This run uses the IHP SG13G2 PDK with a modified .lib file. The gates' delay, capacitance and power values were changed, so the results differ from those of the original IHP SG13G2. The other PDK files (.lef, .gds, wire RC) are unchanged.

<file path="config.mk">
export PLATFORM = ihp-sg13g2
export DESIGN_NAME = uart_tx_mmio
export DESIGN_NICKNAME = d
export VERILOG_FILES = /design/src/rtl/uart_pkg.sv /design/src/rtl/uart_fifo.sv /design/src/rtl/uart_tx_mmio.sv
export SDC_FILE = /design/constraint.sdc
export NUM_CORES = 1
export LEC_CHECK = 0
export BUFFER_PORTS_ARGS = -buffer_cell sg13g2_buf_2
export CORE_UTILIZATION = 55
export CTS_CLUSTER_DIAMETER = 200
export DETAILED_ROUTE_END_ITERATION = 12
export LIB_FILES = /design/modified/sg13g2_stdcell_typ_1p20V_25C.lib
export PLACE_DENSITY = 0.88
export SYNTH_ARGS = -nofsm -noshare
export SYNTH_HDL_FRONTEND = slang
export SYNTH_SLANG_ARGS = --single-unit
</file>
<file path="constraint.sdc">
create_clock -name iCLK -period 3.6 [get_ports iCLK]
set_input_delay 0.18 -clock iCLK [delete_from_list [all_inputs] [get_ports iCLK]]
set_output_delay 0.18 -clock iCLK [all_outputs]
set_load 0.05 [all_outputs]
</file>
<file path="src/rtl/uart_pkg.sv">
// Shared definitions for the memory-mapped UART transmitter: register offsets,
// STATUS bit positions, transmit FSM states and a divisor helper.
package uart_pkg;

    // Register offsets relative to BASE_ADDR
    localparam logic [63:0] UART_TXDATA    = 64'h0000_0000_0000_0000;
    localparam logic [63:0] UART_STATUS    = 64'h0000_0000_0000_0008;
    localparam logic [63:0] UART_DIV       = 64'h0000_0000_0000_0010;
    localparam logic [63:0] UART_WIN_BYTES = 64'd24;

    // STATUS bit positions
    localparam int ST_BUSY    = 0;
    localparam int ST_FULL    = 1;
    localparam int ST_EMPTY   = 2;
    localparam int ST_OVF     = 3;
    localparam int ST_CNT_LSB = 4;

    typedef enum logic [1:0] {
        UART_IDLE  = 2'd0,
        UART_START = 2'd1,
        UART_DATA  = 2'd2,
        UART_STOP  = 2'd3
    } uart_state_t;

    // A programmed divisor of zero behaves as one cycle per bit
    function automatic logic [15:0] uart_div_eff(input logic [15:0] div);
        logic [15:0] eff;
        if (div == 16'd0) begin
            eff = 16'd1;
        end else begin
            eff = div;
        end
        return eff;
    endfunction

endpackage

</file>
<file path="src/rtl/uart_fifo.sv">
// Synchronous byte FIFO. Pointers carry one extra wrap bit so that equal
// indices can be told apart as full (wrap bits differ) or empty (equal).
// A push on a full FIFO is accepted only when a pop frees a slot that cycle.
module uart_fifo #(
    parameter  int DEPTH = 8,
    localparam int AW    = $clog2(DEPTH),
    localparam int CW    = AW + 1
) (
    input  logic          clk,
    input  logic          rst,
    input  logic          push,
    input  logic          pop,
    input  logic [7:0]    din,
    output logic [7:0]    dout,
    output logic          full,
    output logic          empty,
    output logic [CW-1:0] count
);

    logic [AW:0] wr_ptr_q, wr_ptr_d;
    logic [AW:0] rd_ptr_q, rd_ptr_d;
    logic [7:0]  mem_q [DEPTH];
    logic        push_ok_s, pop_ok_s;

    // Occupancy flags and head-of-queue data from the pointer pair
    always_comb begin
        empty = (wr_ptr_q == rd_ptr_q);
        full  = (wr_ptr_q[AW] != rd_ptr_q[AW]) &&
                (wr_ptr_q[AW-1:0] == rd_ptr_q[AW-1:0]);
        count = wr_ptr_q - rd_ptr_q;
        dout  = mem_q[rd_ptr_q[AW-1:0]];
    end

    // Accepted push/pop and next pointer values
    always_comb begin
        pop_ok_s  = pop && !empty;
        push_ok_s = push && (!full || pop_ok_s);
        if (push_ok_s) begin
            wr_ptr_d = wr_ptr_q + (AW+1)'(1);
        end else begin
            wr_ptr_d = wr_ptr_q;
        end
        if (pop_ok_s) begin
            rd_ptr_d = rd_ptr_q + (AW+1)'(1);
        end else begin
            rd_ptr_d = rd_ptr_q;
        end
    end

    // Storage write; contents need no reset because the pointers define validity
    always_ff @(posedge clk) begin
        if (push_ok_s) begin
            mem_q[wr_ptr_q[AW-1:0]] <= din;
        end
    end

    // Pointer registers; reset flushes the FIFO
    always_ff @(posedge clk) begin
        if (rst) begin
            wr_ptr_q <= {(AW+1){1'b0}};
            rd_ptr_q <= {(AW+1){1'b0}};
        end else begin
            wr_ptr_q <= wr_ptr_d;
            rd_ptr_q <= rd_ptr_d;
        end
    end

endmodule

</file>
<file path="src/rtl/uart_tx_mmio.sv">
// Memory-mapped 8N1 UART transmitter on the CPU data bus: window decode,
// STATUS/DIVISOR registers, TX FIFO and the bit-timing state machine.
module uart_tx_mmio
    import uart_pkg::*;
#(
    parameter logic [63:0] BASE_ADDR     = 64'h0000_0000_0010_0100,
    parameter logic [15:0] CLK_DIV_RESET = 16'd434,
    parameter int          FIFO_DEPTH    = 8
) (
    input  logic        iCLK,
    input  logic        iRST,
    input  logic        wReadEnable,
    input  logic        wWriteEnable,
    input  logic [3:0]  wByteEnable,
    input  logic [63:0] wAddress,
    input  logic [63:0] wWriteData,
    output logic [63:0] wReadData,
    output logic        oHit,
    output logic        oTX
);

    localparam int CW = $clog2(FIFO_DEPTH) + 1;

    logic [63:0]   offset_s;
    logic          hit_s, wr_s;
    logic          push_s, pop_s, st_clr_s, ovf_set_s;
    logic          div_wr_lo_s, div_wr_hi_s;
    logic          fifo_full_s, fifo_empty_s;
    logic [7:0]    fifo_dout_s;
    logic [CW-1:0] fifo_count_s;
    logic [31:0]   count_wide_s;
    logic [7:0]    status_s;
    logic [63:0]   rdata_s;
    logic [15:0]   div_eff_s;
    logic          unused_s;

    uart_state_t   state_q, state_d;
    logic [15:0]   cnt_q, cnt_d;
    logic [2:0]    bit_q, bit_d;
    logic [7:0]    shift_q, shift_d;
    logic          tx_q, tx_d;
    logic [15:0]   div_q, div_d;
    logic          ovf_q, ovf_d;

    uart_fifo #(
        .DEPTH (FIFO_DEPTH)
    ) u_fifo (
        .clk   (iCLK),
        .rst   (iRST),
        .push  (push_s),
        .pop   (pop_s),
        .din   (wWriteData[7:0]),
        .dout  (fifo_dout_s),
        .full  (fifo_full_s),
        .empty (fifo_empty_s),
        .count (fifo_count_s)
    );

    // Address window decode and per-register write strobes
    always_comb begin
        offset_s    = wAddress - BASE_ADDR;
        hit_s       = (wReadEnable || wWriteEnable) &&
                      (wAddress >= BASE_ADDR) && (offset_s < UART_WIN_BYTES);
        wr_s        = wWriteEnable && hit_s;
        push_s      = wr_s && (offset_s == UART_TXDATA) && wByteEnable[0];
        st_clr_s    = wr_s && (offset_s == UART_STATUS) && wByteEnable[0] &&
                      wWriteData[ST_OVF];
        div_wr_lo_s = wr_s && (offset_s == UART_DIV) && wByteEnable[0];
        div_wr_hi_s = wr_s && (offset_s == UART_DIV) && wByteEnable[1];
    end

    // STATUS image built from pre-edge FIFO and FSM state
    always_comb begin
        count_wide_s                = 32'(fifo_count_s);
        status_s                    = 8'd0;
        status_s[ST_BUSY]           = (state_q != UART_IDLE) || !fifo_empty_s;
        status_s[ST_FULL]           = fifo_full_s;
        status_s[ST_EMPTY]          = fifo_empty_s;
        status_s[ST_OVF]            = ovf_q;
        status_s[ST_CNT_LSB +: 4]   = count_wide_s[3:0];
    end

    // Read mux; anything unselected or unmapped reads as zero
    always_comb begin
        rdata_s = 64'd0;
        if (hit_s) begin
            case (offset_s)
                UART_STATUS: rdata_s = {56'd0, status_s};
                UART_DIV:    rdata_s = {48'd0, div_q};
                default:     rdata_s = 64'd0;
            endcase
        end else begin
            rdata_s = 64'd0;
        end
    end

    // DIVISOR byte-lane updates and sticky overflow (a new overflow wins over a clear)
    always_comb begin
        ovf_set_s = push_s && fifo_full_s && !pop_s;
        div_d     = div_q;
        if (div_wr_lo_s) begin
            div_d[7:0] = wWriteData[7:0];
        end else begin
            div_d[7:0] = div_q[7:0];
        end
        if (div_wr_hi_s) begin
            div_d[15:8] = wWriteData[15:8];
        end else begin
            div_d[15:8] = div_q[15:8];
        end
        if (ovf_set_s) begin
            ovf_d = 1'b1;
        end else if (st_clr_s) begin
            ovf_d = 1'b0;
        end else begin
            ovf_d = ovf_q;
        end
    end

    // Transmit FSM next state: each bit lasts DIVISOR cycles, the counter is
    // reloaded at every bit boundary so a new DIVISOR applies from the next bit
    always_comb begin
        div_eff_s = uart_div_eff(div_q);
        state_d   = state_q;
        cnt_d     = cnt_q;
        bit_d     = bit_q;
        shift_d   = shift_q;
        tx_d      = tx_q;
        pop_s     = 1'b0;
        case (state_q)
            UART_IDLE: begin
                if (!fifo_empty_s) begin
                    pop_s   = 1'b1;
                    shift_d = fifo_dout_s;
                    cnt_d   = div_eff_s;
                    tx_d    = 1'b0;
                    state_d = UART_START;
                end else begin
                    tx_d    = 1'b1;
                    cnt_d   = 16'd0;
                end
            end
            UART_START: begin
                if (cnt_q <= 16'd1) begin
                    tx_d    = shift_q[0];
                    shift_d = {1'b0, shift_q[7:1]};
                    bit_d   = 3'd0;
                    cnt_d   = div_eff_s;
                    state_d = UART_DATA;
                end else begin
                    cnt_d   = cnt_q - 16'd1;
                end
            end
            UART_DATA: begin
                if (cnt_q <= 16'd1) begin
                    cnt_d = div_eff_s;
                    if (bit_q == 3'd7) begin
                        tx_d    = 1'b1;
                        state_d = UART_STOP;
                    end else begin
                        tx_d    = shift_q[0];
                        shift_d = {1'b0, shift_q[7:1]};
                        bit_d   = bit_q + 3'd1;
                    end
                end else begin
                    cnt_d = cnt_q - 16'd1;
                end
            end
            UART_STOP: begin
                if (cnt_q <= 16'd1) begin
                    if (!fifo_empty_s) begin
                        pop_s   = 1'b1;
                        shift_d = fifo_dout_s;
                        cnt_d   = div_eff_s;
                        tx_d    = 1'b0;
                        state_d = UART_START;
                    end else begin
                        tx_d    = 1'b1;
                        cnt_d   = 16'd0;
                        state_d = UART_IDLE;
                    end
                end else begin
                    cnt_d = cnt_q - 16'd1;
                end
            end
            default: begin
                tx_d    = 1'b1;
                cnt_d   = 16'd0;
                state_d = UART_IDLE;
            end
        endcase
    end

    // FSM, shift register, line driver and register-file flops
    always_ff @(posedge iCLK) begin
        if (iRST) begin
            state_q <= UART_IDLE;
            cnt_q   <= 16'd0;
            bit_q   <= 3'd0;
            shift_q <= 8'd0;
            tx_q    <= 1'b1;
            div_q   <= CLK_DIV_RESET;
            ovf_q   <= 1'b0;
        end else begin
            state_q <= state_d;
            cnt_q   <= cnt_d;
            bit_q   <= bit_d;
            shift_q <= shift_d;
            tx_q    <= tx_d;
            div_q   <= div_d;
            ovf_q   <= ovf_d;
        end
    end

    assign wReadData = rdata_s;
    assign oHit      = hit_s;
    assign oTX       = tx_q;

    // Upper data lanes and wide count bits have no register behind them
    assign unused_s = ^{wWriteData[63:16], wByteEnable[3:2], count_wide_s[31:4]};

endmodule

</file>
<file path="ihp-sg13g2_excerpts/config.mk">
# From ihp-sg13g2/config.mk (excerpt)
# A value set with ?= is a default, which the design's own settings replace.
export DONT_USE_CELLS += \
sg13g2_lgcp_1 \
sg13g2_sighold \
sg13g2_slgcp_1 \
sg13g2_dfrbp_2
export IO_PLACER_V ?= Metal2
export IO_PLACER_H ?= Metal3
export CORE_MARGIN ?= 17.5
export PLACE_DENSITY ?= 0.65
export MIN_ROUTING_LAYER    ?= Metal2
export MAX_ROUTING_LAYER    ?= Metal5
</file>
<file path="ihp-sg13g2_excerpts/tech.lef">
# From ihp-sg13g2/lef/sg13g2_tech.lef (excerpt)
LAYER Metal2
  TYPE ROUTING ;
  DIRECTION VERTICAL ;
  PITCH 0.48 ;
  WIDTH 0.20 ;
END Metal2
LAYER Metal3
  TYPE ROUTING ;
  DIRECTION HORIZONTAL ;
  PITCH 0.42 ;
  WIDTH 0.20 ;
END Metal3
LAYER Metal4
  TYPE ROUTING ;
  DIRECTION VERTICAL ;
  PITCH 0.48 ;
  WIDTH 0.20 ;
END Metal4
LAYER Metal5
  TYPE ROUTING ;
  DIRECTION HORIZONTAL ;
  PITCH 0.42 ;
  WIDTH 0.20 ;
END Metal5
# From ihp-sg13g2/lef/sg13g2_stdcell.lef (excerpt)
SITE CoreSite
  CLASS CORE ;
  SIZE 0.48 BY 3.78 ;
END CoreSite
</file>
<file path="ihp-sg13g2_excerpts/setRC.tcl">
# From ihp-sg13g2/setRC.tcl (excerpt)
# Resistance in kohm and capacitance in pF, per um of wire. Final timing uses extracted values instead.
set_layer_rc -layer Metal2 -resistance 2.53519E-03 -capacitance 1.69121E-04
set_layer_rc -layer Metal3 -resistance 1.54329E-03 -capacitance 1.82832E-04
set_layer_rc -layer Metal4 -resistance 6.31424E-04 -capacitance 1.66454E-04
set_layer_rc -layer Metal5 -resistance 6.84051E-04 -capacitance 8.57431E-05
set_wire_rc -signal -resistance 2.07259E-03 -capacitance 1.73072E-04
set_wire_rc -clock -resistance 2.48603E-03 -capacitance 1.44812E-04
</file>
<file path="ihp-sg13g2_excerpts/modified/cells.lib">
/* Modified .lib (not the original IHP SG13G2 values) */
/* An excerpt, not the whole library; the values are the modified ones that the flow read. It holds,
   for a selection of cell families, the type with the most total area after synthesis (run 1). Some
   cells of the worst setup path after synthesis (run 1) are included. Delay tables are given for
   some arcs of that path, cut to the rows and columns near its slews and loads. Where several
   tables fit an arc's edges, the slowest sets its delay; tables that set no delay on this path are
   left out. The other tables are samples, cut to their first index points. Everything else is left
   out. */
/* /design/modified/sg13g2_stdcell_typ_1p20V_25C.lib (modified) */
library (sg13g2_stdcell_typ_1p20V_25C) {
  delay_model : table_lookup;
  capacitive_load_unit (1,pf);
  leakage_power_unit : "1pW";
  time_unit : "1ns";
  voltage_unit : "1V";
  nom_voltage : 1.2;
  power_lut_template (POWER_7x7ds1) {
    variable_1 : input_transition_time;
    variable_2 : total_output_net_capacitance;
  }
  lu_table_template (TIMING_DELAY_7x7ds1) {
    variable_1 : input_net_transition;
    variable_2 : total_output_net_capacitance;
  }
  power_lut_template (passive_POWER_7x1ds1) {
    variable_1 : input_transition_time;
  }
  cell (sg13g2_a21oi_1) {
    area : 9.072;
    cell_leakage_power : 54.949;
    pin (Y) {
      direction : "output";
      function : "!((A1*A2)+B1)";
      timing () {
        related_pin : "B1";
        timing_sense : negative_unate;
        timing_type : combinational;
        when : "(A1 * !A2)";
        cell_rise (TIMING_DELAY_7x7ds1) {
          index_1 ("0.0186, 0.0966");
          index_2 ("0.0234, 0.039, 0.0648");
          values ( \
            "0.167209, 0.252352, 0.392694", \
            "0.200332, 0.285708, 0.426483" \
          );
        }
      }
    }
    pin (A1) {
      direction : "input";
      capacitance : 0.00274267;
      rise_capacitance : 0.00271719;
      fall_capacitance : 0.00276815;
    }
    pin (A2) {
      direction : "input";
      capacitance : 0.00277504;
      rise_capacitance : 0.0028172;
      fall_capacitance : 0.00273288;
    }
    pin (B1) {
      direction : "input";
      capacitance : 0.00261924;
      rise_capacitance : 0.00268341;
      fall_capacitance : 0.00255509;
    }
  }
  cell (sg13g2_and2_1) {
    area : 9.072;
    cell_leakage_power : 104.584;
    pin (X) {
      direction : "output";
      function : "(A*B)";
    }
    pin (A) {
      direction : "input";
      capacitance : 0.00233916;
      rise_capacitance : 0.00234082;
      fall_capacitance : 0.00233748;
    }
    pin (B) {
      direction : "input";
      capacitance : 0.00233323;
      rise_capacitance : 0.00238234;
      fall_capacitance : 0.00228412;
    }
  }
  cell (sg13g2_and3_1) {
    area : 12.7008;
    pin (X) {
      direction : "output";
      function : "(A*B*C)";
      timing () {
        related_pin : "B";
        timing_sense : positive_unate;
        timing_type : combinational;
        cell_fall (TIMING_DELAY_7x7ds1) {
          index_1 ("0.0186, 0.0966");
          index_2 ("0.001, 0.0234");
          values ( \
            "0.0676274, 0.126999", \
            "0.105573, 0.166024" \
          );
        }
      }
    }
    pin (A) {
      direction : "input";
      capacitance : 0.00233286;
      rise_capacitance : 0.00232631;
      fall_capacitance : 0.0023394;
    }
    pin (B) {
      direction : "input";
      capacitance : 0.00231326;
      rise_capacitance : 0.00235201;
      fall_capacitance : 0.00227451;
    }
    pin (C) {
      direction : "input";
      capacitance : 0.00232068;
      rise_capacitance : 0.00237048;
      fall_capacitance : 0.00227088;
    }
  }
  cell (sg13g2_buf_1) {
    area : 7.2576;
    cell_leakage_power : 45.23;
    pin (X) {
      direction : "output";
      function : "A";
      timing () {
        related_pin : "A";
        timing_sense : positive_unate;
        timing_type : combinational;
        cell_fall (TIMING_DELAY_7x7ds1) {
          index_1 ("0.0186, 0.0966, 0.174");
          index_2 ("0.001, 0.0234");
          values ( \
            "0.0584951, 0.119759", \
            "0.0948842, 0.157771", \
            "0.117017, 0.181445" \
          );
        }
      }
      internal_power () {
        related_pin : "A";
        rise_power (POWER_7x7ds1) {
          index_1 ("0.0186, 0.0966");
          index_2 ("0.001, 0.0234, 0.039");
          values ( \
            "0.00731446, 0.00783926, 0.00782578", \
            "0.0069671, 0.00739726, 0.00749556" \
          );
        }
      }
    }
    pin (A) {
      direction : "input";
      capacitance : 0.00160701;
      rise_capacitance : 0.00162784;
      fall_capacitance : 0.00158618;
    }
  }
  cell (sg13g2_dfrbpq_1) {
    area : 48.9888;
    cell_leakage_power : 229.732;
    pin (Q) {
      direction : "output";
      function : "IQ";
      timing () {
        related_pin : "CLK";
        timing_sense : non_unate;
        timing_type : rising_edge;
        cell_rise (TIMING_DELAY_7x7ds1) {
          index_1 ("0.0186, 0.0966, 0.174");
          index_2 ("0.001, 0.0234");
          values ( \
            "0.203206, 0.288023", \
            "0.252048, 0.337613", \
            "0.285418, 0.370825" \
          );
        }
      }
    }
    pin (CLK) {
      direction : "input";
      capacitance : 0.00229883;
      rise_capacitance : 0.00246456;
      fall_capacitance : 0.00210549;
      internal_power () {
        rise_power (passive_POWER_7x1ds1) {
          index_1 ("0.0186, 0.0966, 0.174");
          values ( \
            "0.00927931, 0.00895482, 0.008977" \
          );
        }
      }
    }
    pin (D) {
      direction : "input";
      capacitance : 0.00117828;
      rise_capacitance : 0.00116991;
      fall_capacitance : 0.00118667;
    }
    pin (RESET_B) {
      direction : "input";
      capacitance : 0.00422193;
      rise_capacitance : 0.00423017;
      fall_capacitance : 0.00421506;
    }
    ff (IQ,IQN) {
      clear : "RESET_B'";
      clocked_on : "CLK";
      next_state : "D";
    }
  }
  cell (sg13g2_inv_1) {
    area : 5.4432;
    cell_leakage_power : 27.7214;
    pin (Y) {
      direction : "output";
      function : "!(A)";
      timing () {
        related_pin : "A";
        timing_sense : negative_unate;
        timing_type : combinational;
        cell_rise (TIMING_DELAY_7x7ds1) {
          index_1 ("0.0186, 0.0966");
          index_2 ("0.001, 0.0234");
          values ( \
            "0.0275567, 0.113762", \
            "0.0533768, 0.170688" \
          );
        }
      }
    }
    pin (A) {
      direction : "input";
      capacitance : 0.00220794;
      rise_capacitance : 0.00224778;
      fall_capacitance : 0.0021681;
    }
  }
  cell (sg13g2_mux2_1) {
    area : 18.144;
    cell_leakage_power : 137.95;
    pin (X) {
      direction : "output";
      function : "(!S*A0)+(S*A1)";
      timing () {
        related_pin : "A0";
        timing_sense : positive_unate;
        timing_type : combinational;
        cell_rise (TIMING_DELAY_7x7ds1) {
          index_1 ("0.0186, 0.0966");
          index_2 ("0.001, 0.0234");
          values ( \
            "0.0598771, 0.1134", \
            "0.0867929, 0.140568" \
          );
        }
      }
      internal_power () {
        related_pin : "S";
        rise_power (POWER_7x7ds1) {
          index_1 ("0.0186, 0.0966, 0.174");
          index_2 ("0.001, 0.0234");
          values ( \
            "0.0102568, 0.0106868", \
            "0.0101535, 0.0105618", \
            "0.0101183, 0.0104465" \
          );
        }
      }
    }
    pin (A0) {
      direction : "input";
      capacitance : 0.00272494;
      rise_capacitance : 0.00276655;
      fall_capacitance : 0.00268332;
    }
    pin (A1) {
      direction : "input";
      capacitance : 0.00282692;
      rise_capacitance : 0.00286836;
      fall_capacitance : 0.00278547;
    }
    pin (S) {
      direction : "input";
      capacitance : 0.0049493;
      rise_capacitance : 0.00499466;
      fall_capacitance : 0.00490395;
    }
  }
  cell (sg13g2_nand3_1) {
    area : 9.072;
    cell_leakage_power : 44.4642;
    pin (Y) {
      direction : "output";
      function : "!(A*B*C)";
      timing () {
        related_pin : "A";
        timing_sense : negative_unate;
        timing_type : combinational;
        cell_rise (TIMING_DELAY_7x7ds1) {
          index_1 ("0.0186, 0.0966, 0.174");
          index_2 ("0.001, 0.0234");
          values ( \
            "0.0327918, 0.114416", \
            "0.0630966, 0.169431", \
            "0.0781344, 0.213149" \
          );
        }
      }
    }
    pin (A) {
      direction : "input";
      capacitance : 0.0025342;
      rise_capacitance : 0.00256585;
      fall_capacitance : 0.00250254;
    }
    pin (B) {
      direction : "input";
      capacitance : 0.00264835;
      rise_capacitance : 0.00274112;
      fall_capacitance : 0.00255558;
    }
    pin (C) {
      direction : "input";
      capacitance : 0.00262167;
      rise_capacitance : 0.00272822;
      fall_capacitance : 0.00251512;
    }
  }
  cell (sg13g2_nor2_1) {
    area : 7.2576;
    cell_leakage_power : 33.1694;
    pin (Y) {
      direction : "output";
      function : "!(A+B)";
      timing () {
        related_pin : "A";
        timing_sense : negative_unate;
        timing_type : combinational;
        cell_rise (TIMING_DELAY_7x7ds1) {
          index_1 ("0.0186, 0.0966");
          index_2 ("0.001, 0.0234");
          values ( \
            "0.0335583, 0.138334", \
            "0.0524885, 0.163232" \
          );
        }
      }
    }
    pin (A) {
      direction : "input";
      capacitance : 0.00246295;
      rise_capacitance : 0.00243987;
      fall_capacitance : 0.00248604;
    }
    pin (B) {
      direction : "input";
      capacitance : 0.00236444;
      rise_capacitance : 0.00242414;
      fall_capacitance : 0.00230473;
    }
  }
  cell (sg13g2_o21ai_1) {
    area : 9.072;
    cell_leakage_power : 58.2544;
    pin (Y) {
      direction : "output";
      function : "!((A1+A2)*B1)";
      timing () {
        related_pin : "A1";
        timing_sense : negative_unate;
        timing_type : combinational;
        cell_rise (TIMING_DELAY_7x7ds1) {
          index_1 ("0.0186, 0.0966");
          index_2 ("0.001, 0.0234");
          values ( \
            "0.0741941, 0.248226", \
            "0.105837, 0.284196" \
          );
        }
      }
    }
    pin (A1) {
      direction : "input";
      capacitance : 0.00266352;
      rise_capacitance : 0.0027367;
      fall_capacitance : 0.00259035;
    }
    pin (A2) {
      direction : "input";
      capacitance : 0.00263907;
      rise_capacitance : 0.00278676;
      fall_capacitance : 0.00249139;
    }
    pin (B1) {
      direction : "input";
      capacitance : 0.00253561;
      rise_capacitance : 0.0026067;
      fall_capacitance : 0.00246452;
    }
  }
  cell (sg13g2_or4_1) {
    area : 14.5152;
    cell_leakage_power : 45.9203;
    pin (X) {
      direction : "output";
      function : "(A+B+C+D)";
      timing () {
        related_pin : "A";
        timing_sense : positive_unate;
        timing_type : combinational;
        cell_fall (TIMING_DELAY_7x7ds1) {
          index_1 ("0.0186, 0.0966");
          index_2 ("0.001, 0.0234");
          values ( \
            "0.244086, 0.358013", \
            "0.278388, 0.392287" \
          );
        }
      }
    }
    pin (A) {
      direction : "input";
      capacitance : 0.00245846;
      rise_capacitance : 0.00247097;
      fall_capacitance : 0.00244595;
    }
    pin (B) {
      direction : "input";
      capacitance : 0.00237229;
      rise_capacitance : 0.00240564;
      fall_capacitance : 0.00233896;
    }
    pin (C) {
      direction : "input";
      capacitance : 0.00234117;
      rise_capacitance : 0.0023896;
      fall_capacitance : 0.00229275;
    }
    pin (D) {
      direction : "input";
      capacitance : 0.00226318;
      rise_capacitance : 0.00236224;
      fall_capacitance : 0.00216411;
    }
  }
  cell (sg13g2_tiehi) {
    area : 7.2576;
    cell_leakage_power : 34.8397;
    pin (L_HI) {
      direction : "output";
      function : "1";
    }
  }
  cell (sg13g2_xor2_1) {
    area : 14.5152;
    cell_leakage_power : 112.738;
    pin (X) {
      direction : "output";
      function : "(A^B)";
      timing () {
        related_pin : "A";
        timing_sense : non_unate;
        timing_type : combinational;
        cell_rise (TIMING_DELAY_7x7ds1) {
          index_1 ("0.0186, 0.0966, 0.174");
          index_2 ("0.001, 0.0234, 0.039");
          values ( \
            "0.0569644, 0.184947, 0.272602", \
            "0.0847194, 0.217054, 0.304994", \
            "0.101704, 0.244081, 0.332758" \
          );
        }
      }
    }
    pin (A) {
      direction : "input";
      capacitance : 0.00568782;
      rise_capacitance : 0.00575551;
      fall_capacitance : 0.00562011;
    }
    pin (B) {
      direction : "input";
      capacitance : 0.00508425;
      rise_capacitance : 0.0051646;
      fall_capacitance : 0.00500391;
    }
  }
}
</file>
Results with the modified .lib:
* Word level (Yosys, flattened, before mapping)
Memories as Yosys holds them, arrays and structs flattened. A register that Yosys moved wholly into a read port is not among the register bits. Index checks and enable logic that the tools add are counted. W data, S select, Z words.
Cells by class: add/sub/neg operators 6, order comparisons 3, equality and inequality tests 15, multiplexer cells 39, reduce and logical (&&, ||, !) cells 33
Operators by type and width (number):
- $eq A64 B4 Y1 const B | 1
- $eq A64 B5 Y1 const B | 1
- $ge A64 B21 Y1 const B | 1
- $logic_not A64 Y1 | 1
- $lt A64 B5 Y1 const B | 1
- $mux W16 | 4
- $mux W64 | 1
- $sub A64 B21 Y64 const B | 1
- $pmux W16 S3 | 1
- $mux W8 | 5
- $pmux W16 S2 | 1
- $pmux W8 S4 | 1
- $le A16 B1 Y1 const B | 1
- $logic_and A1 B1 Y1 | 16
- $logic_not A16 Y1 | 1
- $sub A16 B1 Y16 const B | 1
- $mux W3 | 5
- $mux W1 | 12
- $ne A2 B2 Y1 const B | 6
- $mux W2 | 5
- $add A4 B1 Y4 const B | 2
- $pmux W2 S4 | 1
- $reduce_and A4 Y1 | 2
- $pmux W3 S2 | 1
- 17 further kinds | 24
Word-level totals: flip-flop bits (word level) 55, memory bits (writable) 64, bits of input ports 136, output and inout port bits 66, word-level logic and storage cells 107, memories kept 1
Memories:
- u_fifo.mem_q | depth 8, bits a word 8, rd ports 1, clocked after Yosys merged registers in 1, wr ports 1, RTL line uart_fifo.sv:22 | logic [7:0] mem_q [DEPTH];

* Depth between registers and ports, before layout
Gate-level depths: netlist (run 1).
depth in word-level cells 9, depth in mapped cells 11, depth with buffers taken out 6

* Hierarchy
Synthesis (run 1) repeated with hierarchy kept, for this count alone.
Unflattened totals: cell total of the unflattened synthesis 667, area total of the unflattened synthesis 12295.9 µm²
By module, submodules not included:
- uart_fifo | instances 1, cells each 261, area an instance 6604.4 µm², seq. area each 3674.2 µm²
- uart_tx_mmio | instances 1, cells each 406, area an instance 5691.5 µm², seq. area each 2302.5 µm²

* Worst setup path after synthesis (run 1)
Ideal clock, no wire load.
path kind input-to-output, from in wAddress[10], to out wReadData[7], data arrival time 1.569 ns, slack 1.851 ns, stages 6, buffers on the path 1, path through or4_1 or4_1 and3_1 or4_1 buf_1 a21oi_1
Between the ends: cells in the longest elaborated chain, start to end 4, elaborated cells between the ends (all ways) 9
Ends and longest elaborated chain:
- from (decl) | RTL line uart_tx_mmio.sv:15 | input logic [63:0] wAddress,
- $sub A64 B21 Y64 / $ge A64 B21 Y1 (equally long branches) | RTL line uart_tx_mmio.sv:61, uart_tx_mmio.sv:63
- $lt A64 B5 Y1, or another cell as far along | RTL line uart_tx_mmio.sv:63 | (wAddress >= BASE_ADDR) && (offset_s < UART_WIN_BYTES);
- $logic_and A1 B1 Y1 / $pmux W16 S2 (equally long branches) | RTL line uart_tx_mmio.sv:63, uart_tx_mmio.sv:87
- $mux W64 (*) | RTL line uart_tx_mmio.sv:86 | if (hit_s) begin
- to (decl) | RTL line uart_tx_mmio.sv:17 | output logic [63:0] wReadData,
Every way passes the cells marked *; elsewhere a longest branch is shown, timed or not.

* Final worst setup path (run 1)
from reg cnt_q[6], to mem u_fifo.mem_q[2][3]
Between the ends: cells in the longest elaborated chain, start to end 8
Ends and longest elaborated chain:
- from (decl) | RTL line uart_tx_mmio.sv:38 | logic [15:0] cnt_q, cnt_d;
- from (signal assigned) | RTL line uart_tx_mmio.sv:206 | cnt_q <= cnt_d;
- $le A16 B1 Y1 | RTL line uart_tx_mmio.sv:170 | if (cnt_q <= 16'd1) begin
- $mux W1 | RTL line uart_tx_mmio.sv:170
- $pmux W1 S2 | RTL line uart_tx_mmio.sv:130 | case (state_q)
- $logic_and A1 B1 Y1 | RTL line uart_fifo.sv:36 | pop_ok_s = pop && !empty;
- $logic_or A1 B1 Y1 | RTL line uart_fifo.sv:37 | push_ok_s = push && (!full || pop_ok_s);
- $logic_and A1 B1 Y1 | RTL line uart_fifo.sv:37
- $mux W1 | RTL line uart_fifo.sv:52 | if (push_ok_s) begin
- $mux W1 (not written as such) | RTL line uart_fifo.sv:53 | mem_q[wr_ptr_q[AW-1:0]] <= din;
- to (decl) | RTL line uart_fifo.sv:22
No other way between the ends.

* Cells and area after synthesis (run 1), for the excerpt's cell types
Instances and area:
- dfrbpq_1 | number 122, total area 5976.6 µm²
- mux2_1 | number 75, total area 1360.8 µm²
- buf_1 | number 94, total area 682.2 µm²
- nor2_1 | number 49, total area 355.6 µm²
- a21oi_1 | number 39, total area 353.8 µm²
- nand3_1 | number 31, total area 281.2 µm²
- xor2_1 | number 15, total area 217.7 µm²
- o21ai_1 | number 19, total area 172.4 µm²
- and2_1 | number 17, total area 154.2 µm²
- or4_1 | number 6, total area 87.1 µm²
- and3_1 | number 5, total area 63.5 µm²
- inv_1 | number 9, total area 49.0 µm²
- tiehi | number 1, total area 7.3 µm²
- other types (21) | number 210, total area 2555.7 µm²
- all cells | number 692, total area 12317.2 µm²

* Cell delays on the worst setup path before layout (run 1)
Ideal clock, no wire load.
Launch: path kind input-to-output, arrival at the input port 0.1800 ns
Arc by arc:
- or4_1 | pins A to X, transitions fall to fall, input slew 0.0000 ns, fanout 4, output load 0.0100 pF, cell delay 0.2815 ns
- or4_1 | pins A to X, transitions fall to fall, input slew 0.0842 ns, fanout 2, output load 0.0048 pF, cell delay 0.2924 ns
- and3_1 | pins B to X, transitions fall to fall, input slew 0.0628 ns, fanout 2, output load 0.0049 pF, cell delay 0.0996 ns
- or4_1 | pins A to X, transitions fall to fall, input slew 0.0300 ns, fanout 1, output load 0.0016 pF, cell delay 0.2521 ns
- buf_1 | pins A to X, transitions fall to fall, input slew 0.0498 ns, fanout 8, output load 0.0200 pF, cell delay 0.1255 ns
- a21oi_1 | pins B1 to Y, transitions fall to rise, input slew 0.0778 ns, fanout 1, output load 0.0500 pF, cell delay 0.3376 ns
End of the path: data arrival time 1.5687 ns, data required time 3.4200 ns, slack 1.8513 ns

Results with the modified .lib:
==> results of run 1 <==
## layer usage
layer,share of wire (%),vias up
Metal5,0,-
Metal4,3.9,0
Metal3,44,171
Metal2,52,2463
Metal1,-,2815
## sequential cells by signal (all words and copies together) (netlist names), named ones only
register,flops
ovf_q,1
u_fifo.rd_ptr_q,4
shift_q,8
state_q,2
u_fifo.mem_q,64
u_fifo.wr_ptr_q,4
div_q,16
cnt_q,16
bit_q,3
oTX,1
## synthesized netlist by cell type (17+ instances only)
| cell | number | area share [%] |
|---|---|---|
| buf_1 | 94 | 5.5 |
| nor2_1 | 49 | 2.9 |
| nor2b_1 | 34 | 2.5 |
| nor4_1 | 21 | 1.9 |
| mux2_1 | 75 | 11 |
| and2_1 | 17 | 1.3 |
| a21oi_1 | 39 | 2.9 |
| nand2_1 | 30 | 1.8 |
| nand3_1 | 31 | 2.3 |
| a22oi_1 | 21 | 1.8 |
| buf_2 | 18 | 1.3 |
| o21ai_1 | 19 | 1.4 |
| dfrbpq_1 | 122 | 49 |
## critical path, cell delays in order, from the launching register on
cell and delay, ns:
dfrbpq_1 0.26, nor4_1 0.22, and4_1 0.30, nand3_1 0.27
a21oi_1 0.24, nand3_1 0.69, mux2_1 0.22
## per-stage QoR
step / hold WS [ns] / area, sq um / cells / power (uW) / utilization (%)
after global routing: 0.00524 / 15400 / 946 / 4620 / 70.1
after floorplan: 0.333 / 13500 / 860 / 2220 / -
after CTS: 0.0130 / 15400 / 946 / 4450 / 70.1
after detailed placement: 0.344 / 13900 / 891 / 2340 / 63.1
final: 0.0280 / 15400 / 946 / 4470 / 70.1
after global placement: 0.343 / 13900 / 891 / 2320 / 63.1
## how the worst min path moves through the flow
| stage | from | end | cells after the start |
|---|---|---|---|
| finish | wWriteData[0] | u_fifo.mem_q[4][0] | 2 |
| global route | wWriteData[0] | u_fifo.mem_q[4][0] | 2 |
| CTS | wWriteData[0] | u_fifo.mem_q[4][0] | 2 |
| detailed placement | u_fifo.mem_q[2][5] | u_fifo.mem_q[2][5] | 1 |
| global placement | u_fifo.mem_q[0][4] | u_fifo.mem_q[0][4] | 1 |
| floorplan | u_fifo.mem_q[6][0] | u_fifo.mem_q[6][0] | 1 |
## cell families after synthesis
kind of cell	after synthesis	share of synthesized area, %
buffers and inverters	124	7.69
other	2	0.118
multiplexers	91	16.0
AND/OR/NAND/NOR	244	18.1
AO/OA/AOI/OAI	85	6.78
flip-flops	122	48.5
XOR/XNOR	24	2.83
## power by group through the flow
stage	clock, uW	combinational [uW]	sequential [uW]
2_1_floorplan	0	578	1640
3_3_place_gp	0	661	1660
3_5_place_dp	0	679	1660
4_1_cts	2120	689	1650
5_1_grt	2190	770	1650
6_report	2110	706	1650
## layout make-up
type | instances | area share [%]
Sequential cell | 122 | 38.8
Multi-Input combinational cell | 444 | 34.9
Clock buffer | 49 | 9.75
Timing Repair Buffer | 146 | 8.08
Tie cell | 170 | 8.00
Inverter | 9 | 0.318
Clock inverter | 6 | 0.212
## cell usage in the layout, fill, tap and decap left out, drive strengths merged, types with 6 or more instances in the layout
cell / synthesis / final
a21oi: 40 / 40
a22oi: 21 / 21
and2: 17 / 17
and3: 6 / 6
buf: 115 / 195
dfrbpq: 122 / 122
inv: 9 / 15
mux2: 75 / 75
mux4: 16 / 16
nand2: 30 / 30
nand2b: 15 / 15
nand3: 31 / 31
nand4: 12 / 12
nor2: 49 / 49
nor2b: 34 / 34
nor3: 11 / 11
nor4: 22 / 22
o21ai: 19 / 19
or4: 6 / 6
tiehi: 1 / 122
tielo: 1 / 48
xnor2: 9 / 9
xor2: 15 / 15
==> impl_metrics.ini, run 1 <==
[placement]
place_congestion = 0.621
hpwl_um = 19200
place_ws_ns = 1.31
io_buffers = 103

[die]
initial_core_util_pct = 56.0
die_width_um = 185
dieArea_sq_um = 34100
taps = 0
die_h_um = 185
placementRows = 39
core-area_sq_um = 22000
ios = 202

[logic_synthesis]
synth.ff_latch_count = 122
syn-cell-area_sq_um = 12300
ys.flop_type = dfrbpq_1
ys_seq_area_share_pct = 48.5
synthCells = 692
synth.distinct_cells = 34
avgSynthCellArea_sq_um = 17.8
yosysWarningCount = 1

[run]
maxCapViolations = 0

[cts]
cts_hold_buf = 0
postCtsResizedCells = 0
cts-root-buf = buf_8
worst_skew_pair.late_latency_ns = 0.36
cts_buffer_depth = 3
cts_num_sinks = 122
clkSlewWorstSetupHoldPaths_ns = 0.02
cts_setup_buffers = 0
htreeDepth = 5
cts_tree = done
numCtsBuffers = 49

[route]
viasPerCell = 5.76
wl_metal3_um = 11400
drtIter0Drc = 290
ant_nets = 0
metal2Wirelength_um = 13600
dr.pass1.iters = 5
vias = 5449
wl_per_cell_um = 27.5
metal4_length_um = 1010
routed_wl_um = 26000
drc = 0

[final_layout]
multiInputGateArea_sq_um = 5380
antenna_cells = 0
areaGrowthSynthToFinish_pct = 25.2
n_fill_cell = 922
final_nets = 1078
register_area_sq_um = 5980
drive_gt1_share_pct = 16.4

[power_and_ir_drop]
ir_drop_mv = 3.18
leakage_uw = 0.291
p_sw_uw = 888
combPwrFrac_pct = 15.8
swShare_pct = 19.9
clkPwrFrac_pct = 47.3
power.internal_uw = 3580
powerDensity_nw_per_um2 = 290
power_frac_seq_pct = 36.9

[timing]
drv_fanout = 1
tightestPinTransition_ns = 0.739
rsz0062_at_grt = no
finalSetupViolCount = 0
fin_ws_ns = 1.24
min_period_over_period_pct = 65.5
max_freq_mhz = 424
relSlewSlack_pct = 70.5
period_needed_ns = 2.36
skew_ns = 0.00337
tns_ns = 0
hold_violations = 0
report.final.slew_viol_count = 0

[grt]
grt_max_degree = 17
grt_use_total_pct = 10.3
grt_pass1_wl_um = 39500
grt_util_metal2_pct = 25.9
grt_pass1_vias = 5532
metal3_usage_pct = 15.9
grt_antenna_before_repair = 0
grt_util_metal4_pct = 0.329
grt_overflow = 0
busiest_layer = Metal2

[critical_path]
crit_path_end_kind = register
critPathArrivalTime_ns = 2.56
crit_type = reg -> reg
crit_fanout = 8
worstPathRequired_ns = 3.80
r2r_end = u_fifo.mem_q[2][3]
regToRegSetupSlack_ns = 1.24
reg2reg_from = cnt_q[6]
cp-endpoint = u_fifo.mem_q[2][3]
r2r_cells = 6
startpoint_type = register
crit_path_start = cnt_q[6]

[run_status]
violations = max-fanout violations
status = finished with violations

[hold_path]
hp-class = in -> reg
(Power assumes the default switching activity.)
==> inputs of run 2 (changes only) <==
CORE_UTILIZATION = 49   (was 55)
PLACE_DENSITY = 0.83   (was 0.88)
clock period = 2 ns   (was 3.6 ns; I/O delays follow)
Results with the modified .lib:
==> run 2 against run 1 <==
Non-clock buffer count rose by 34. Final cell count up 3.6%. Critical endpoint is now u_fifo.mem_q[7][7]. Clock skew is 0.016 ns higher. Highest routed layer is now Metal5. The flow still finishes with violations (max-fanout violations). Largest power group unchanged.
==> impl_metrics.ini, run 2 (synthesized netlist as in run 1, its figures left out) <==
[cts]
cts_setup_buffers = 0
worst_skew_pair.late_latency_ns = 0.37
htreeDepth = 5
clkSlewWorstSetupHoldPaths_ns = 0.03
cts-root-buf = buf_8
numCtsBuffers = 49
cts_tree = done
cts_buffer_depth = 3
cts_num_sinks = 122

[placement]
io_buffers = 103
hpwl_um = 19300
place_congestion = 0.610

[critical_path]
worstPathRequired_ns = 2.21
crit_chain = nor4_1 -> and4_1 -> nand3_1 -> a21oi_2 -> nand4_1 -> buf_2 -> mux2_1
critical_path_buf_inv_count = 1
crit_fanout = 8
critical-path-max-stage-delay_ns = 0.28
critPathArrivalTime_ns = 2.12
path_delay_family = simple AND/OR/NAND/NOR gates
crit_path_end_kind = register
crit_type = reg -> reg
startpoint_type = register
slowest_stage = nand4_1

[grt]
grt_overflow = 0
grt_pass1_wl_um = 42200
grt_pass1_vias = 5837
grt_use_total_pct = 9.98
grt_antenna_before_repair = 0
metal3_usage_pct = 14.9
grt_max_degree = 17
grt_util_metal2_pct = 25.4
busiest_layer = Metal2
grt_util_metal4_pct = 0.866

[route]
vias = 5693
viasPerCell = 5.81
drc = 0
metal4_length_um = 1430
ant_nets = 0
wl_metal3_um = 11800
metal2Wirelength_um = 14900
wl_per_cell_um = 28.8
dr.pass1.iters = 5
drtIter0Drc = 347
routed_wl_um = 28200

[final_layout]
n_fill_cell = 1111
drive_gt1_share_pct = 16.8
final_nets = 1112
multiInputGateArea_sq_um = 5390
antenna_cells = 0
register_area_sq_um = 5980
areaGrowthSynthToFinish_pct = 28.7
largest_reg_flops = 64
final_cell_mix = dfrbpq_1, tiehi, buf_2

[power_and_ir_drop]
leakage_uw = 0.368
powerDensity_nw_per_um2 = 515
total_power_uw = 8170
ir_drop_mv = 5.09

[run]
maxCapViolations = 0

[timing]
finalSetupViolCount = 0
period_needed_ns = 1.91
rsz0062_at_grt = no
tns_ns = 0
drv_fanout = 1
max_freq_mhz = 523
min_period_over_period_pct = 95.6
relSlewSlack_pct = 84.5
hold_violations = 0
skew_ns = 0.0196
tightestPinTransition_ns = 0.388
report.final.slew_viol_count = 0

[die]
die_width_um = 194
core-area_sq_um = 24500
dieArea_sq_um = 37500
initial_core_util_pct = 50.3
die_h_um = 194
taps = 0
placementRows = 41
ios = 202

[hold_path]
hp-class = in -> reg

[run_status]
violations = max-fanout violations
status = finished with violations
==> run 2: changes by cell type in the layout (fill, tap and decap cells not counted), sizes merged <==
cell / delta
dlygate4sd3: +18
buf: +16
==> run 2: metrics by stage <==
step | worst slack [ns] | std cells | area [sq um] | hold WS [ns] | util (%)
floorplan | 0.411 | 860 | 13500 | 0.269 | -
global placement | 0.220 | 907 | 14000 | 0.312 | 57.3
detailed placement | 0.183 | 907 | 14000 | 0.314 | 57.3
CTS | 0.176 | 980 | 15800 | 0.0200 | 64.8
global route | 0.0205 | 980 | 15900 | 0.0200 | 64.8
finish | 0.0871 | 980 | 15900 | 0.0281 | 64.8
==> run 2: cell type report <==
| class | instances | share of cell area, % |
|---|---|---|
| flip-flops and latches | 122 | 37.7 |
| clock buffers | 49 | 9.49 |
| repair buffers | 180 | 10.6 |
| clock inverters | 6 | 0.206 |
| multi-input cells | 444 | 34.0 |
| tie cells | 170 | 7.78 |
| inverters | 9 | 0.309 |
==> run 2: what timing repair did <==
action / 4_1_cts / 5_1_grt
resized for setup: 0 / 1
setup endpoints to repair: 0 / 1
hold buffers: 18 / 0
hold endpoints to repair: 28 / 0
==> run 2: power by group <==
part	internal [uW]	switching (uW)
clock	3030	822
sequential	2890	76.0
combinational	584	770
total	6500	1670
==> run 2: routing by layer <==
layer	vias to the layer above	part of all wire, %
Metal5	-	0.0035
Metal1	2880	-
Metal3	200	42
Metal4	2	5.1
Metal2	2611	53
==> run 2: final timing paths <==
kind	start	to	slack [ns]	cells after the start
setup / recovery	cnt_q[11]	u_fifo.mem_q[7][7]	0.09	7
hold / removal	wWriteData[8]	div_q[8]	0.03	3
setup reg to reg	cnt_q[11]	u_fifo.mem_q[7][7]	0.09	7
hold reg to reg	u_fifo.mem_q[2][4]	u_fifo.mem_q[2][4]	0.35	1
==> run 2: worst register-to-register path, stage delays in order, from the launching register on <==
cell and delay (ns):
dfrbpq_1 0.27, nor4_1 0.18, and4_1 0.23, nand3_1 0.25, a21oi_2 0.16, nand4_1 0.28
buf_2 0.26, mux2_1 0.14
==> inputs of run 3 (changes only) <==
CORE_MARGIN = 30   (was not set)
Results with the modified .lib:
==> run 3 against run 2 <==
The run still ends with max-fanout violations unresolved. Combinational power barely moved. Final cell count fell by 0.31%. First-iteration DRC count shrank 12%. Sequential share of layout area grew 0.14 points. Worst setup slack improved by 0.020 ns. Clock power barely moved. Critical endpoint is now wReadData[8].
==> impl_metrics.ini, run 3 (synthesized netlist as in run 1, its figures left out) <==
[final_layout]
largest_reg_flops = 64
drive_gt1_share_pct = 16.5
final_nets = 1109
final_cell_mix = dfrbpq_1, tiehi, buf_2
areaGrowthSynthToFinish_pct = 28.2
antenna_cells = 0

[cts]
htreeDepth = 5
cts_buffer_depth = 3
cts-root-buf = buf_8
numCtsBuffers = 49
worst_skew_pair.late_latency_ns = 0.37
clkSlewWorstSetupHoldPaths_ns = 0.03
cts_num_sinks = 122
cts_tree = done

[timing]
report.final.slew_viol_count = 0
fin_worst_hold_slack_ns = 0.0262
period_needed_ns = 1.89
tightestPinTransition_ns = 0.413
drv_fanout = 1
skew_ns = 0.0101
max_freq_mhz = 528
min_period_over_period_pct = 94.6
hold_violations = 0
rsz0062_at_grt = no
relSlewSlack_pct = 83.5
tns_ns = 0
finalSetupViolCount = 0

[power_and_ir_drop]
power.internal_uw = 6490
powerDensity_nw_per_um2 = 514
p_sw_uw = 1630
swShare_pct = 20.1
ir_drop_mv = 6.72
clkPwrFrac_pct = 47.2
power_frac_seq_pct = 36.3
combPwrFrac_pct = 16.4
leakage_uw = 0.368

[route]
drtIter0Drc = 305
drc = 0
ant_nets = 0
vias = 5548
routed_wl_um = 28400
dr.pass1.iters = 4
wl_per_cell_um = 29.1
viasPerCell = 5.68

[critical_path]
slowest_stage = or4_1
crit_fanout = 8
critical_path_buf_inv_count = 3
critPathArrivalTime_ns = 1.79
path_delay_family = simple AND/OR/NAND/NOR gates
crit_type = in -> out
crit_chain = buf_2 -> or4_1 -> or4_1 -> nand3_1 -> and3_2 -> buf_1 -> and2_2 -> and2_1 -> buf_2
crit_path_end_kind = primary output
critical-path-max-stage-delay_ns = 0.33
worstPathRequired_ns = 1.90
startpoint_type = input port

[run_status]
violations = max-fanout violations
status = finished with violations

[grt]
grt_overflow = 0
grt_pass1_vias = 5778
grt_antenna_before_repair = 0
grt_use_total_pct = 7.78
grt_pass1_wl_um = 42000
grt_max_degree = 17

[die]
taps = 0
core-area_sq_um = 24500
dieArea_sq_um = 47800
placementRows = 41
initial_core_util_pct = 50.3
die_width_um = 219
ios = 202
die_h_um = 219

[placement]
io_buffers = 103
place_congestion = 0.628
hpwl_um = 20900

[hold_path]
hp-class = in -> reg

[run]
maxCapViolations = 0
-- run 3: cell count changes in the layout (fill, tap and decap cells not counted), sizes merged --
cell,delta
dlygate4sd3,-3
-- run 3: path summary, 6_finish.rpt --
path,start,endpoint,slack (ns),cells after the start
worst max-delay path,wAddress[10],wReadData[8],0.11,9
worst min-delay path,wWriteData[8],div_q[8],0.03,3
worst max register to register,cnt_q[6],u_fifo.mem_q[7][7],0.15,8
worst min register to register,u_fifo.mem_q[6][4],u_fifo.mem_q[6][4],0.35,1
-- run 3: worst register-to-register path, stage delays in order, from the launching register on --
cell,delay (ns)
dfrbpq_1,0.25
nor4_1,0.20
and4_1,0.22
nand3_1,0.12
buf_2,0.14
a21oi_2,0.14
nand4_1,0.26
buf_2,0.25
mux2_1,0.13
-- run 3: per-layer routing --
| metal | GRT usage, % | up-vias | wire, um |
|---|---|---|---|
| Metal1 | - | 2882 | - |
| Metal2 | 18.8 | 2520 | 14400 |
| Metal3 | 12.9 | 146 | 13200 |
| Metal4 | 0.0817 | 0 | 823 |
| Metal5 | 0 | - | 0 |
-- run 3: repair_timing --
item / 4_1_cts / 5_1_grt
setup buffers: 0 / 1
hold buffers: 15 / 0
endpoints found under the hold margin: 25 / 0
gates resized for setup: 0 / 2
setup endpoints to repair: 0 / 19
-- run 3: power by group through the flow --
| stage | combinational [uW] | sequential (uW) | clock [uW] |
|---|---|---|---|
| final | 1330 | 2950 | 3830 |
| after global routing | 1460 | 2960 | 3990 |
| after CTS | 1300 | 2950 | 3830 |
| after detailed placement | 1260 | 2970 | 0 |
| after global placement | 1240 | 2970 | 0 |
| after floorplan | 1040 | 2950 | 0 |
-- run 3: layout make-up --
cell class	count	area, sq um
tie	170	1230
inverter	9	49.0
sequential	122	5980
timing repair buffer	177	1620
fill	1118	8680
clock inverter	6	32.7
multi-input combinational	444	5380
clock buffer	49	1500
-- run 3: stage by stage --
stage               area (sq um)  worst slack [ns]  instances  util, %  power [uW]
floorplan                  13500             0.411        860        -        3990
global placement           14000             0.154        906     57.2        4210
detailed placement         14000            0.0644        906     57.2        4230
CTS                        15800             0.107        976     64.5        8090
global route               15800            0.0308        977     64.5        8400
finish                     15800             0.107        977     64.5        8120
